**config.mk**
```make
export PLATFORM = ihp-sg13g2
export DESIGN_NAME = bcd_countdown_timer
export DESIGN_NICKNAME = d
export VERILOG_FILES = /design/src/rtl/clock_pkg.sv /design/src/rtl/bcd_down_digit.sv /design/src/rtl/bcd_countdown_timer.sv
export SDC_FILE = /design/constraint.sdc
export NUM_CORES = 1
export LEC_CHECK = 0
export BUFFER_PORTS_ARGS = -buffer_cell sg13g2_buf_2
export CAP_MARGIN = 40
export CORE_ASPECT_RATIO = 1.4
export CORE_MARGIN = 35
export CORE_UTILIZATION = 50
export CTS_CLUSTER_SIZE = 5
export DETAILED_ROUTE_END_ITERATION = 8
export GPL_ROUTABILITY_DRIVEN = 0
export PLACE_DENSITY = 0.83
export SLEW_MARGIN = 20
export SYNTH_ARGS = -nofsm -noshare
export SYNTH_HDL_FRONTEND = slang
export SYNTH_HIERARCHICAL = 1
export SYNTH_SLANG_ARGS = --single-unit
```
**constraint.sdc**
```tcl
create_clock -name CP -period 3.1 [get_ports CP]
set_input_delay 0.465 -clock CP [delete_from_list [all_inputs] [get_ports CP]]
set_output_delay 0.465 -clock CP [all_outputs]
set_load 0.05 [all_outputs]
```
**src/rtl/clock_pkg.sv**
```systemverilog
// rtl/clock_pkg.sv - shared timer/clock types: state enum, BCD digit type and limits
package clock_pkg;

  typedef logic [3:0] bcd_t;

  typedef enum logic [1:0] {
    ST_IDLE  = 2'd0,
    ST_RUN   = 2'd1,
    ST_PAUSE = 2'd2,
    ST_RING  = 2'd3
  } state_e;

  localparam bcd_t BCD_MAX_UNITS = 4'd9;
  localparam bcd_t BCD_MAX_TENS  = 4'd5;

  function automatic bcd_t clamp_bcd(input bcd_t v, input bcd_t max_v);
    return (v > max_v) ? max_v : v;
  endfunction

endpackage

```
**src/rtl/bcd_down_digit.sv**
```systemverilog
// rtl/bcd_down_digit.sv - one BCD down-counting digit; wraps 0 -> WRAP and flags bout at zero
module bcd_down_digit
  import clock_pkg::*;
#(
  parameter bcd_t WRAP = BCD_MAX_UNITS
) (
  input  logic CP,
  input  logic nCR,
  input  logic load,
  input  bcd_t ld_val,
  input  logic dec,
  output bcd_t q,
  output logic bout
);

  bcd_t q_q, q_d;

  always_comb begin
    q_d = q_q;
    if (load) begin
      q_d = ld_val;
    end else if (dec) begin
      q_d = (q_q == 4'd0) ? WRAP : (q_q - 4'd1);
    end
  end

  always_ff @(posedge CP or negedge nCR) begin
    if (!nCR) begin
      q_q <= 4'd0;
    end else begin
      q_q <= q_d;
    end
  end

  assign q    = q_q;
  assign bout = (q_q == 4'd0);

endmodule

```
**src/rtl/bcd_countdown_timer.sv**
```systemverilog
// rtl/bcd_countdown_timer.sv - MM:SS BCD countdown timer with done pulse and ring phase
// Optional: COUNTDOWN_BLINK_EN adds a blink phase flop toggled by tick in PAUSE/RING.
module bcd_countdown_timer
  import clock_pkg::*;
#(
  parameter int RING_TICKS = 10,
  parameter int TICK_W     = 8
) (
  input  logic       CP,
  input  logic       nCR,
  input  logic       tick,
  input  logic       load,
  input  logic       start,
  input  logic       pause,
  input  logic [3:0] lmh,
  input  logic [3:0] lml,
  input  logic [3:0] lsh,
  input  logic [3:0] lsl,
  output logic [3:0] qmh,
  output logic [3:0] qml,
  output logic [3:0] qsh,
  output logic [3:0] qsl,
  output logic       running,
  output logic       done,
  output logic       alarm,
  output logic       blink
);

  state_e              state_q, state_d;
  logic [TICK_W-1:0]   ring_cnt_q, ring_cnt_d;
  logic                done_q, done_d;
  logic                ld_acc, dec_en;
  logic                mh_bout, ml_bout, sh_bout, sl_bout;
  logic                count_zero, count_one;

  assign count_zero = mh_bout & ml_bout & sh_bout & sl_bout;
  assign count_one  = mh_bout & ml_bout & sh_bout & (qsl == 4'd1);

  always_comb begin
    state_d    = state_q;
    ring_cnt_d = ring_cnt_q;
    done_d     = 1'b0;
    ld_acc     = 1'b0;
    dec_en     = 1'b0;
    case (state_q)
      ST_IDLE: begin
        if (load) begin
          ld_acc = 1'b1;
        end else if (start && !count_zero) begin
          state_d = ST_RUN;
        end
      end
      ST_RUN: begin
        // pause beats start here; load is ignored while running
        if (pause) begin
          state_d = ST_PAUSE;
        end else if (tick && !count_zero) begin
          dec_en = 1'b1;
          if (count_one) begin
            state_d    = ST_RING;
            done_d     = 1'b1;
            ring_cnt_d = '0;
          end
        end
      end
      ST_PAUSE: begin
        if (load) begin
          ld_acc  = 1'b1;
          state_d = ST_IDLE;
        end else if (start && !count_zero) begin
          state_d = ST_RUN;
        end
      end
      ST_RING: begin
        if (load) begin
          ld_acc  = 1'b1;
          state_d = ST_IDLE;
        end else if (start) begin
          state_d = ST_IDLE;
        end else if (tick) begin
          if (ring_cnt_q == TICK_W'(RING_TICKS - 1)) begin
            state_d    = ST_IDLE;
            ring_cnt_d = '0;
          end else begin
            ring_cnt_d = ring_cnt_q + TICK_W'(1);
          end
        end
      end
      default: state_d = ST_IDLE;
    endcase
  end

  always_ff @(posedge CP or negedge nCR) begin
    if (!nCR) begin
      state_q    <= ST_IDLE;
      ring_cnt_q <= '0;
      done_q     <= 1'b0;
    end else begin
      state_q    <= state_d;
      ring_cnt_q <= ring_cnt_d;
      done_q     <= done_d;
    end
  end

  bcd_down_digit #(.WRAP(BCD_MAX_UNITS)) u_sl (
    .CP(CP), .nCR(nCR), .load(ld_acc), .ld_val(clamp_bcd(lsl, BCD_MAX_UNITS)),
    .dec(dec_en), .q(qsl), .bout(sl_bout)
  );
  bcd_down_digit #(.WRAP(BCD_MAX_TENS)) u_sh (
    .CP(CP), .nCR(nCR), .load(ld_acc), .ld_val(clamp_bcd(lsh, BCD_MAX_TENS)),
    .dec(dec_en & sl_bout), .q(qsh), .bout(sh_bout)
  );
  bcd_down_digit #(.WRAP(BCD_MAX_UNITS)) u_ml (
    .CP(CP), .nCR(nCR), .load(ld_acc), .ld_val(clamp_bcd(lml, BCD_MAX_UNITS)),
    .dec(dec_en & sl_bout & sh_bout), .q(qml), .bout(ml_bout)
  );
  bcd_down_digit #(.WRAP(BCD_MAX_TENS)) u_mh (
    .CP(CP), .nCR(nCR), .load(ld_acc), .ld_val(clamp_bcd(lmh, BCD_MAX_TENS)),
    .dec(dec_en & sl_bout & sh_bout & ml_bout), .q(qmh), .bout(mh_bout)
  );

`ifdef COUNTDOWN_BLINK_EN
  logic blink_q, blink_d;

  // phase restarts at 0 whenever PAUSE/RING is (re)entered
  always_comb begin
    blink_d = 1'b0;
    if ((state_d == ST_PAUSE || state_d == ST_RING) && state_d == state_q) begin
      blink_d = blink_q ^ tick;
    end
  end

  always_ff @(posedge CP or negedge nCR) begin
    if (!nCR) begin
      blink_q <= 1'b0;
    end else begin
      blink_q <= blink_d;
    end
  end

  assign blink = blink_q;
`else
  assign blink = 1'b0;
`endif

  assign running = (state_q == ST_RUN);
  assign alarm   = (state_q == ST_RING);
  assign done    = done_q;

endmodule
```
Word level (Yosys, flattened, before mapping)
Cells that the tools add are included. Widths: inputs -> output; s select.

Equality and inequality tests: 16. Bitwise gates (word level): 7. Magnitude comparators: 4. Muxes and demuxes: 44. Reduce and logical (&&, ||, !) cells: 16. Add/subtract/negate cells: 5.

Operator list (count): $mux 4 (16); $mux 8 (7); $mux 2 (10); $logic_not 4->1 (4); $pmux 8 s2 (1); $sub 4x1->4 const B (4); $ne 2x2->1 const B (5); $reduce_bool 2->1 (5); $mux 1 (9); $add 8x1->8 const B (1); $eq 8x4->1 const B (1); $gt 4x3->1 const B (2); $gt 4x4->1 const B (2); $pmux 2 s4 (1); $and 1x1->1 (7); $reduce_and 7->1 (1); $ne 3x2->1 const B (2); $reduce_and 5->1 (1); $eq 2x2->1 const B (2); $eq 4x1->1 const B (1); $ne 2x1->1 const B (2); $ne 4x3->1 const B (1); $ne 4x4->1 const B (1); $reduce_or 3->1 (1); other kinds (4) (5).

Input port bits: 22. Word-level logic and storage cells: 99. Flip-flop bits (word level): 27.

Depth between registers and ports, before layout
Gate-level depths: netlist of run 1.

Depth after elaboration: 14. Gate-level depth with buffers: 9. Depth with buffers taken out: 9.

Hierarchy
Netlist of run 1, hierarchy kept.

Modules (own cells, without submodules): bcd_countdown_timer (area an instance 1429.7 um2, cells each 106, instances 1); bcd_down_digit (u_ml ...) (area an instance 422.7 um2, cells each 27, instances 2); bcd_down_digit (u_mh ...) (area an instance 388.2 um2, cells each 24, instances 2).

Worst setup path after synthesis of run 1
No wires, ideal clock.

Path type: flip-flop to flip-flop. From: reg u_sh.q_q[0], in the netlist u_sh/q[0]. To: reg u_mh.q_q[1], in the netlist u_mh/q[1]. Cell stages (with the launch flop): 10. Arrival time: 1384 ps. Path slack: 1589 ps. Clock period less this slack: 1511 ps. Cells stage by stage: dfrbpq_1 nor3_2 nor2b_1 nand4_1 and4_1 and2_1 and2_1 nand2b_1 or3_1 a22oi_1.

Cells in the longest elaborated chain, start to end: 12.

RTL lines: start, declared (RTL line bcd_down_digit.sv:16) `bcd_t q_q, q_d;`; start signal, assigned (RTL line bcd_down_digit.sv:31) `q_q <= q_d;`; $logic_not 4->1 (*) (RTL line bcd_down_digit.sv:36) `assign bout = (q_q == 4'd0);`; net sh_bout (RTL line bcd_countdown_timer.sv:33) `logic mh_bout, ml_bout, sh_bout, sl_bout;`; $and 1x1->1 (2 in series) (RTL line bcd_countdown_timer.sv:36) `assign count_zero = mh_bout & ml_bout & sh_bout & sl_bout;`; $logic_not 1->1 (RTL line bcd_countdown_timer.sv:57) `end else if (tick && !count_zero) begin`; $logic_and 1x1->1 (RTL line bcd_countdown_timer.sv:57); $mux 1 (RTL line bcd_countdown_timer.sv:57); $mux 1 (RTL line bcd_countdown_timer.sv:55) `if (pause) begin`; $mux 1 (RTL line bcd_countdown_timer.sv:45) `case (state_q)`; $and 1x1->1 (RTL line bcd_countdown_timer.sv:119) `.dec(dec_en & sl_bout & sh_bout & ml_bout), .q(qmh), .bout(mh_bout)`; $and 1x1->1 (*) (2 in series) (RTL line bcd_countdown_timer.sv:119); $reduce_bool 2->1 (no source line) (*); end signal, assigned (RTL line bcd_down_digit.sv:31); end, declared (RTL line bcd_down_digit.sv:16).

Mark *: on every way through the listed nets, which the timed path passes. The rest lies on a longest branch. A chain may end at the register's enable or synchronous reset.

Worst setup path in the final report of run 1
From: reg u_ml.q_q[2], in the netlist u_ml/q[2]. To: reg u_mh.q_q[1], in the netlist u_mh/q[1].

Cells in the longest elaborated chain, start to end: 13.

RTL lines (RTL line): start, declared (bcd_down_digit.sv:16); start signal, assigned (bcd_down_digit.sv:31); $logic_not 4->1 (*) (bcd_down_digit.sv:36); net ml_bout (bcd_countdown_timer.sv:33); $and 1x1->1 (3 in series) (bcd_countdown_timer.sv:36); $logic_not 1->1 (bcd_countdown_timer.sv:57); $logic_and 1x1->1 (bcd_countdown_timer.sv:57); $mux 1 (bcd_countdown_timer.sv:57); $mux 1 (bcd_countdown_timer.sv:55); $mux 1 (bcd_countdown_timer.sv:45); $and 1x1->1 (2 in series) (bcd_countdown_timer.sv:119); $and 1x1->1 (*) (bcd_countdown_timer.sv:119); $reduce_bool 2->1 (no source line) (*).

Marked as above.

==> results.yml, run 1 <==
timing:
  hold_viol_final: 0
  rsz0062_at_grt: "no"
  fin_tns_setup_ns: 0
  max_freq_ghz: 0.644
  drv_slew: 0
  drv_fanout: 0
  fin_crit_sh: 0.501
  min_period_ns: 1.55
  worst_pin_slew_ns: 0.294
  setup_viol: 0
  slew-limit-headroom: 0.883
  skew_ns: 0.00321
floorplanning:
  fp.dieH_um: 162
  nWellTaps: 0
  die_w_um: 136
  design.die.area_um2: 22100
  row_count: 23
  ios: 42
  core-area_um2: 5720
  start_util: 0.534
finish:
  nets: 286
  fin_cells: 263
  drive_gt1_frac: 0.209
  fin_area_um2: 3550
  synthToLayoutAreaGrowth_pct: 16.5
  utilization: 0.622
  antenna_cells: 0
detailed_routing:
  firstDrtPassIters: 4
  viasPerCell: 6.18
  wl_per_cell_um: 24.8
  drt_iter0_drc: 98
  detailroute.via_count: 1626
  ant_nets: 0
  drc_errors: 0
  routed_wl_um: 6520
clocking:
  clk_latency_ns: 0.19
  hold_buffers: 0
  cts_buffer_depth: 2
  cts.clk_slew.worst_paths_ns: 0.05
  cts_setup_buffers: 0
  cts_sinks: 27
  cts.htree.levels: 2
  cts_resized: 0
  cts_inserted_buffers: 5
  cts_tree: "built"
  cts_root_buf: "buf_4"
global_route:
  grt_usage: 0.0392
  first_global_vias: 1509
  antenna_found_initial: 0
  overflow: 0
  grt_max_degree: 9
  grt_pass1_wl_um: 9550
worst_hold_path:
  hold_class: "flip-flop to flip-flop"
  worstHoldPathCells: 2
synthesis:
  yosys_warnings: 7
  ys_ff_latch: 27
  ys_seq_area_frac: 0.433
  ys.flop_type: "dfrbpq_1"
  synth_area_per_cell_um2: 14.7
  syn-cell-area_um2: 3050
  ys_types: 31
  synthCells: 208
power_and_ir_drop:
  swShare: 0.276
  power_density_nw_per_um2: 262
  vdd_drop_max_uv: 4420
  p_sw_uw: 257
  p_leak_uw: 0.151
  power_uw: 932
  seqPwrFrac: 0.614
  p_int_uw: 675
  power_frac_clock: 0.143
  power_frac_comb: 0.243
placement:
  place_area_um2: 3480
  port_buffers: 40
  dpl.cell_count: 257
  dp_hpwl_um: 5360
critical_path:
  crit_required_ns: 3.17
  reg2regPathDepth: 8
  cp_data_arrival_time_ns: 1.62
  crit_type: "flip-flop to flip-flop"
  end_kind: "flip-flop"
  start_kind: "flip-flop"
  crit_fanout: 6
status:
  status: "finished clean"
job:
  maxCapViolations: 0
-- synthesized netlist by cell type (6+ instances only) --
master,number,share of area
o21ai_1,24,0.071
nand3_1,8,0.024
or3_1,10,0.042
a21oi_1,16,0.048
or2_1,7,0.021
nand2_1,10,0.024
and2_1,6,0.018
nand2b_1,15,0.045
a22oi_1,6,0.021
inv_1,18,0.032
a21o_1,8,0.033
nor2_1,10,0.024
dfrbpq_1,27,0.43
nor2b_1,11,0.033
-- stage by stage --
stage	setup WS (ns)	hold WS (ns)
floorplan	1.59	0.278
global placement	1.49	0.300
detailed placement	1.44	0.297
CTS	1.56	0.311
global route	1.43	0.339
finish	1.55	0.309
-- registers in the layout (all words and copies together) (netlist names) --
name        count
done            1
ring_cnt_q      8
state_q         2
u_mh/q          4
u_ml/q          4
u_sh/q          4
u_sl/q          4
-- power by group through the flow --
| stage | combinational [uW] | clock, uW | sequential [uW] |
|---|---|---|---|
| final | 227 | 133 | 572 |
| after global routing | 244 | 150 | 577 |
| after CTS | 230 | 138 | 572 |
| after detailed placement | 230 | 0 | 579 |
| after global placement | 227 | 0 | 577 |
| after floorplan | 92.7 | 0 | 634 |
-- layout by cell type (no fill, tap or decap), types with 10 or more instances in the layout --
cell / instances
nand2_1: 10
or3_1: 10
buf_1: 10
a21oi_1: 16
nor2_1: 10
o21ai_1: 24
nand2b_1: 15
buf_2: 40
dfrbpq_1: 27
inv_1: 19
nor2b_1: 11
-- kinds of logic (layout without fill, tap and decap cells) --
logic type | after synthesis | after routing | synth area share
compound gates | 55 | 55 | 0.178
xor+xnor | 2 | 2 | 0.00951
buf+inv | 21 | 74 | 0.0404
flops | 27 | 27 | 0.433
other cells | 1 | 3 | 0.00238
simple gates | 102 | 102 | 0.336
-- final timing paths --
kind	startpoint	to	slack [ns]
worst max-delay path	u_ml/q[2]	u_mh/q[1]	1.55
worst min-delay path	state_q[1]	state_q[1]	0.31
worst max register to register	u_ml/q[2]	u_mh/q[1]	1.55
worst min register to register	state_q[1]	state_q[1]	0.31
max in group asynchronous	nCR	ring_cnt_q[4]	1.88
min in group asynchronous	nCR	u_ml/q[1]	0.43
-- worst max-delay path, cell delays in order, from the launching register on --
cell	delay [ns]
dfrbpq_1	0.23
nor4_1	0.29
nand4_1	0.22
and4_1	0.20
and2_1	0.12
and2_1	0.13
nand2b_1	0.08
a21oi_1	0.07
a22oi_1	0.07
-- layer usage --
layer	track usage	vias up	wire length, um
Metal1	-	857	-
Metal2	0.0986	720	3610
Metal3	0.0618	47	2710
Metal4	0	2	173
Metal5	0	-	28
-- area by class of cell --
class                   instances  area, um2
flip-flops and latches         27       1320
repair buffers                 50        435
clock inverters                 1       5.44
clock buffers                   5       72.6
multi-input cells             159       1600
tie cells                       3       21.8
inverters                      18       98.0
fillers                       320       2160
No activity file was read; power rests on OpenSTA's default activity.
==> run 2, diff against run 1 <==
Settings changed: ABC_AREA set to 1, PLACE_DENSITY 0.83 to 0.85.
Clock period 3.1 ns to 1.25 ns, I/O delays scaled along.
==> results.yml, run 2 <==
status:
  status: "finished, violations left"
  violations: "negative setup slack"
clocking:
  clk_latency_ns: 0.20
  cts_inserted_buffers: 5
  cts_tree: "built"
  cts.htree.levels: 2
  cts_root_buf: "buf_4"
  cts_sinks: 27
  hold_buffers: 0
  cts_buffer_depth: 2
  cts.clk_slew.worst_paths_ns: 0.05
floorplanning:
  nWellTaps: 0
  ios: 42
  die_w_um: 139
  row_count: 24
  design.die.area_um2: 23000
  start_util: 0.532
  fp.dieH_um: 166
  core-area_um2: 6180
timing:
  slew-limit-headroom: 0.911
  drv_slew: 0
  setup_viol: 3
  setup_slack_ns: -0.0519
  min_period_ns: 1.30
  worst_pin_slew_ns: 0.222
  drv_fanout: 0
  skew_ns: 0.00626
  fin_crit_sh: 1.04
  hold_viol_final: 0
  rsz0062_at_grt: "yes"
  max_freq_ghz: 0.768
global_route:
  antenna_found_initial: 0
  overflow: 0
  grt_max_degree: 9
  grt_usage: 0.0434
  first_global_vias: 1909
  grt_pass1_wl_um: 11600
synthesis:
  synth_largest_area_cell: "dfrbpq_1"
  ys_types: 22
  ys_seq_area_frac: 0.402
  ys.flop_type: "dfrbpq_1"
  netlist_top_cells_count: "nand2_1 (65), inv_1 (35), dfrbpq_1 (27), nand3_1 (24), nor2_1 (22)"
  yosys_warnings: 7
  netlist.area_leader.share: 0.402
  synth.area.top_cells: "dfrbpq_1 (40%), nand2_1 (14%), nand3_1 (6.6%)"
  synth_area_per_cell_um2: 12.5
  ys_ff_latch: 27
  synthCells: 264
  syn-cell-area_um2: 3290
  yosysMostFrequentCell: "nand2_1"
placement:
  dpl.cell_count: 341
  post-place-ws_ns: -0.0324
  dp_hpwl_um: 5850
  port_buffers: 40
finish:
  layout_commonest_cell: "buf_1"
  fin_cells: 375
  mostFrequentLayoutCells: "buf_1 (58), nand2_1 (56), buf_2 (44)"
  nets: 396
  largest_reg_flops: 8
  utilization: 0.709
  largest_register: "ring_cnt_q"
  synthToLayoutAreaGrowth_pct: 33.3
  nFillCells: 314
  drive_gt1_frac: 0.307
  antenna_cells: 0
critical_path:
  r2r_start: "u_mh/q[1]"
  path_cells: "nor2_2 > nand3b_1 > inv_1 > nand3_1 > nor2b_2 > nor2b_2 > nand2_2 > inv_2 > nand2_2 > nor2b_2 > and2_2 > nand3_1 > nand2_1 > nor2b_1 > nor2b_2"
  path_common_cell: "nor2b_2"
  slowest_stage: "dfrbpq_2"
  path_buf_inv: 2
  crit_fanout: 3
  slowest_delay_ns: 0.19
  crit_type: "flip-flop to flip-flop"
  cp_data_arrival_time_ns: 1.39
  crit_required_ns: 1.34
  critPathTopFamily: "simple AND/OR/NAND/NOR gates"
  startpoint: "u_mh/q[1]"
  end_kind: "flip-flop"
  start_kind: "flip-flop"
job:
  maxCapViolations: 0
worst_hold_path:
  hold_class: "input pin to async pin"
detailed_routing:
  viasPerCell: 5.21
  detailroute.via_count: 1954
  routed_wl_um: 7440
  wl_per_cell_um: 19.8
  firstDrtPassIters: 4
  drc_errors: 0
  drt_iter0_drc: 94
  ant_nets: 0
power_and_ir_drop:
  power_density_nw_per_um2: 901
  p_leak_uw: 0.138
  vdd_drop_max_uv: 7820
run 2: worst paths after layout:
check	to	slack (ns)	cells after the start
max	u_mh/q[2]	-0.05	15
min	u_mh/q[2]	0.23	1
max reg2reg	u_mh/q[2]	-0.05	15
min reg2reg	u_sh/q[3]	0.32	2
max in group asynchronous	u_sl/q[3]	0.73	2
min in group CP	u_sl/q[3]	0.24	3
run 2: through the flow:
| step | power, uW | hold WS (ns) | area (um2) | TNS [ns] |
|---|---|---|---|---|
| detailed placement | 3450 | 0.301 | 4000 | -0.0791 |
| global placement | 3420 | 0.300 | 4000 | -0.0115 |
| floorplan | 2890 | 0.281 | 3350 | -0.125 |
| finish | 3950 | 0.229 | 4380 | -0.0905 |
| CTS | 3880 | 0.227 | 4230 | -0.000895 |
| global route | 4180 | 0.221 | 4380 | -2.26 |
run 2: report_power, final:
| group | total [uW] | internal (uW) | switching [uW] |
|---|---|---|---|
| sequential | 1720 | 1600 | 121 |
| combinational | 1880 | 707 | 1170 |
| clock | 352 | 168 | 183 |
| total | 3950 | 2480 | 1470 |
run 2: repair_timing:
item | CTS | global route
endpoints found under the setup margin | 7 | 22
setup buffers | 18 | 13
pin swaps | 3 | 20
resized for setup | 2 | 26
run 2: kinds of logic after synthesis:
group                  share of synthesized area
AO/OA/AOI/OAI                             0.0750
XOR/XNOR                                  0.0221
buffers and inverters                     0.0701
flip-flops                                 0.402
other                                    0.00221
AND/OR/NAND/NOR                            0.428
run 2: layout make-up:
cell class,instances,area [um2],share of cell area
tie cells,3,21.8,0.00497
repair buffers,102,853,0.195
multi-input cells,197,1820,0.416
clock buffers,7,87.1,0.0199
flip-flops and latches,27,1350,0.308
inverters,38,240,0.0547
clock inverters,1,5.44,0.00124
run 2: per-layer routing:
layer	vias to the layer above	track usage	wire, um
Metal5	-	0	0
Metal4	0	0.00304	354
Metal2	832	0.113	4190
Metal1	1072	-	-
Metal3	50	0.0629	2890
==> run 3, diff against run 2 <==
Settings changed: CELL_PAD_IN_SITES_DETAIL_PLACEMENT set to 0, CELL_PAD_IN_SITES_GLOBAL_PLACEMENT set to 1, CORE_MARGIN 35 to not set, CORE_UTILIZATION 50 to 38, PLACE_DENSITY 0.85 to 0.86.
==> results.yml, run 3 (synthesis results as in run 2) <==
detailed_routing:
  viasPerCell: 5.09
  detailroute.via_count: 1833
  dr_wl_metal4_um: 143
  drt_iter0_drc: 80
  ant_nets: 0
  firstDrtPassIters: 4
  wl_per_cell_um: 18.2
  route.metal3.wl_um: 2570
  wl_metal2_um: 3850
  routed_wl_um: 6560
  drc_errors: 0
global_route:
  first_global_vias: 1812
  antenna_found_initial: 0
  grt_pass1_wl_um: 10700
  grt_max_degree: 9
  overflow: 0
  grt_usage: 0.0564
critical_path:
  path_cells: "nor2_2 > nand3_1 > inv_1 > nand3_1 > nor2b_2 > nor2b_2 > nand2_2 > inv_2 > nand2_2 > nor2b_2 > buf_2 > nor2_2 > a22oi_1 > nand2_1"
  end_kind: "flip-flop"
  cp_data_arrival_time_ns: 1.35
  start_kind: "flip-flop"
  path_common_cell: "nor2b_2"
  crit_type: "flip-flop to flip-flop"
  r2r_start: "u_ml/q[0]"
  slowest_delay_ns: 0.19
  crit_required_ns: 1.33
  startpoint: "u_ml/q[0]"
  crit_fanout: 5
  slowest_stage: "dfrbpq_2"
timing:
  drv_fanout: 0
  setup_viol: 9
  drv_slew: 0
  fin_tns_setup_ns: -0.0835
  skew_ns: 0.00687
  max_freq_ghz: 0.787
  rsz0062_at_grt: "yes"
  min_period_ns: 1.27
  worst_pin_slew_ns: 0.236
  hold_viol_final: 0
  fin_crit_sh: 1.02
  slew-limit-headroom: 0.906
  setup_slack_ns: -0.0200
job:
  maxCapViolations: 0
placement:
  place_area_um2: 4020
  dp_hpwl_um: 5330
  port_buffers: 40
floorplanning:
  core-area_um2: 8280
  die_w_um: 114
  fp.dieH_um: 145
  design.die.area_um2: 16500
  row_count: 28
  start_util: 0.397
  ios: 42
  nWellTaps: 0
finish:
  synthToLayoutAreaGrowth_pct: 29.2
  nets: 382
  drive_gt1_frac: 0.303
  largest_register: "ring_cnt_q"
  fin_area_um2: 4250
  utilization: 0.513
  mostFrequentLayoutCells: "nand2_1 (62), buf_2 (44), buf_1 (43)"
  layout_commonest_cell: "nand2_1"
  antenna_cells: 0
  largest_reg_flops: 8
clocking:
  cts_root_buf: "buf_4"
  cts_sinks: 27
  clk_latency_ns: 0.20
  cts.htree.levels: 2
  cts_buffer_depth: 2
  hold_buffers: 0
  cts.clk_slew.worst_paths_ns: 0.05
  cts_inserted_buffers: 5
  cts_tree: "built"
power_and_ir_drop:
  vdd_drop_max_uv: 19000
  swShare: 0.368
  p_sw_uw: 1410
  power_frac_clock: 0.090
  p_int_uw: 2420
  power_density_nw_per_um2: 900
  p_leak_uw: 0.268
  power_frac_comb: 0.460
  seqPwrFrac: 0.450
worst_hold_path:
  hold_class: "input pin to async pin"
status:
  violations: "negative setup slack"
  status: "finished, violations left"
run 3: cell count changes in the layout (fill, tap and decap cells not counted), sizes merged:
cell	change
buf	-15
run 3: worst max-delay path, delay by kind of cell (launching register included):
family,cells,cell delay (ns)
buf+inv,3,0.18
simple gates,10,0.69
flops,1,0.19
compound gates,1,0.10
run 3: layer usage:
metal,up-vias,share of wire,global-route usage
Metal3,32,0.39,0.0806
Metal2,752,0.59,0.152
Metal1,1049,-,-
Metal5,-,0,0
Metal4,0,0.022,0
run 3: final timing paths:
kind	endpoint	slack [ns]	depth (start not counted)
max	u_ml/q[3]	-0.02	14
max in group asynchronous	state_q[1]	0.71	2
min in group CP	u_ml/q[3]	0.24	3
max reg2reg	u_ml/q[3]	-0.02	14
min	u_mh/q[3]	0.23	1
min reg2reg	u_sh/q[3]	0.31	2
run 3: power by group through the flow:
| stage | clock network, uW | registers, uW | logic [uW] |
|---|---|---|---|
| after floorplan | 0 | 2130 | 762 |
| after global placement | 0 | 1730 | 1700 |
| after detailed placement | 0 | 1740 | 1710 |
| after CTS | 360 | 1720 | 1720 |
| after global routing | 384 | 1750 | 1930 |
| final | 344 | 1720 | 1760 |
run 3: final cells by class:
cell class	count	area [um2]
clock buffers	6	79.8
clock inverters	1	5.44
fillers	524	4030
inverters	38	245
multi-input cells	197	1790
flip-flops and latches	27	1350
tie cells	3	21.8
repair buffers	88	751
run 3: timing repair:
item | CTS | global route
setup endpoints to repair | 5 | 26
setup buffers | 6 | 7
gates resized for setup | 1 | 19
pin swaps | 1 | 16
run 3: metrics by stage:
step	hold WS (ns)	instances	setup WS [ns]	power (uW)
floorplan	0.281	266	-0.0534	2890
global placement	0.296	343	0.000380	3430
detailed placement	0.298	343	-0.00756	3450
CTS	0.226	356	0.00987	3800
global route	0.233	360	-0.143	4060
finish	0.231	360	-0.0200	3820
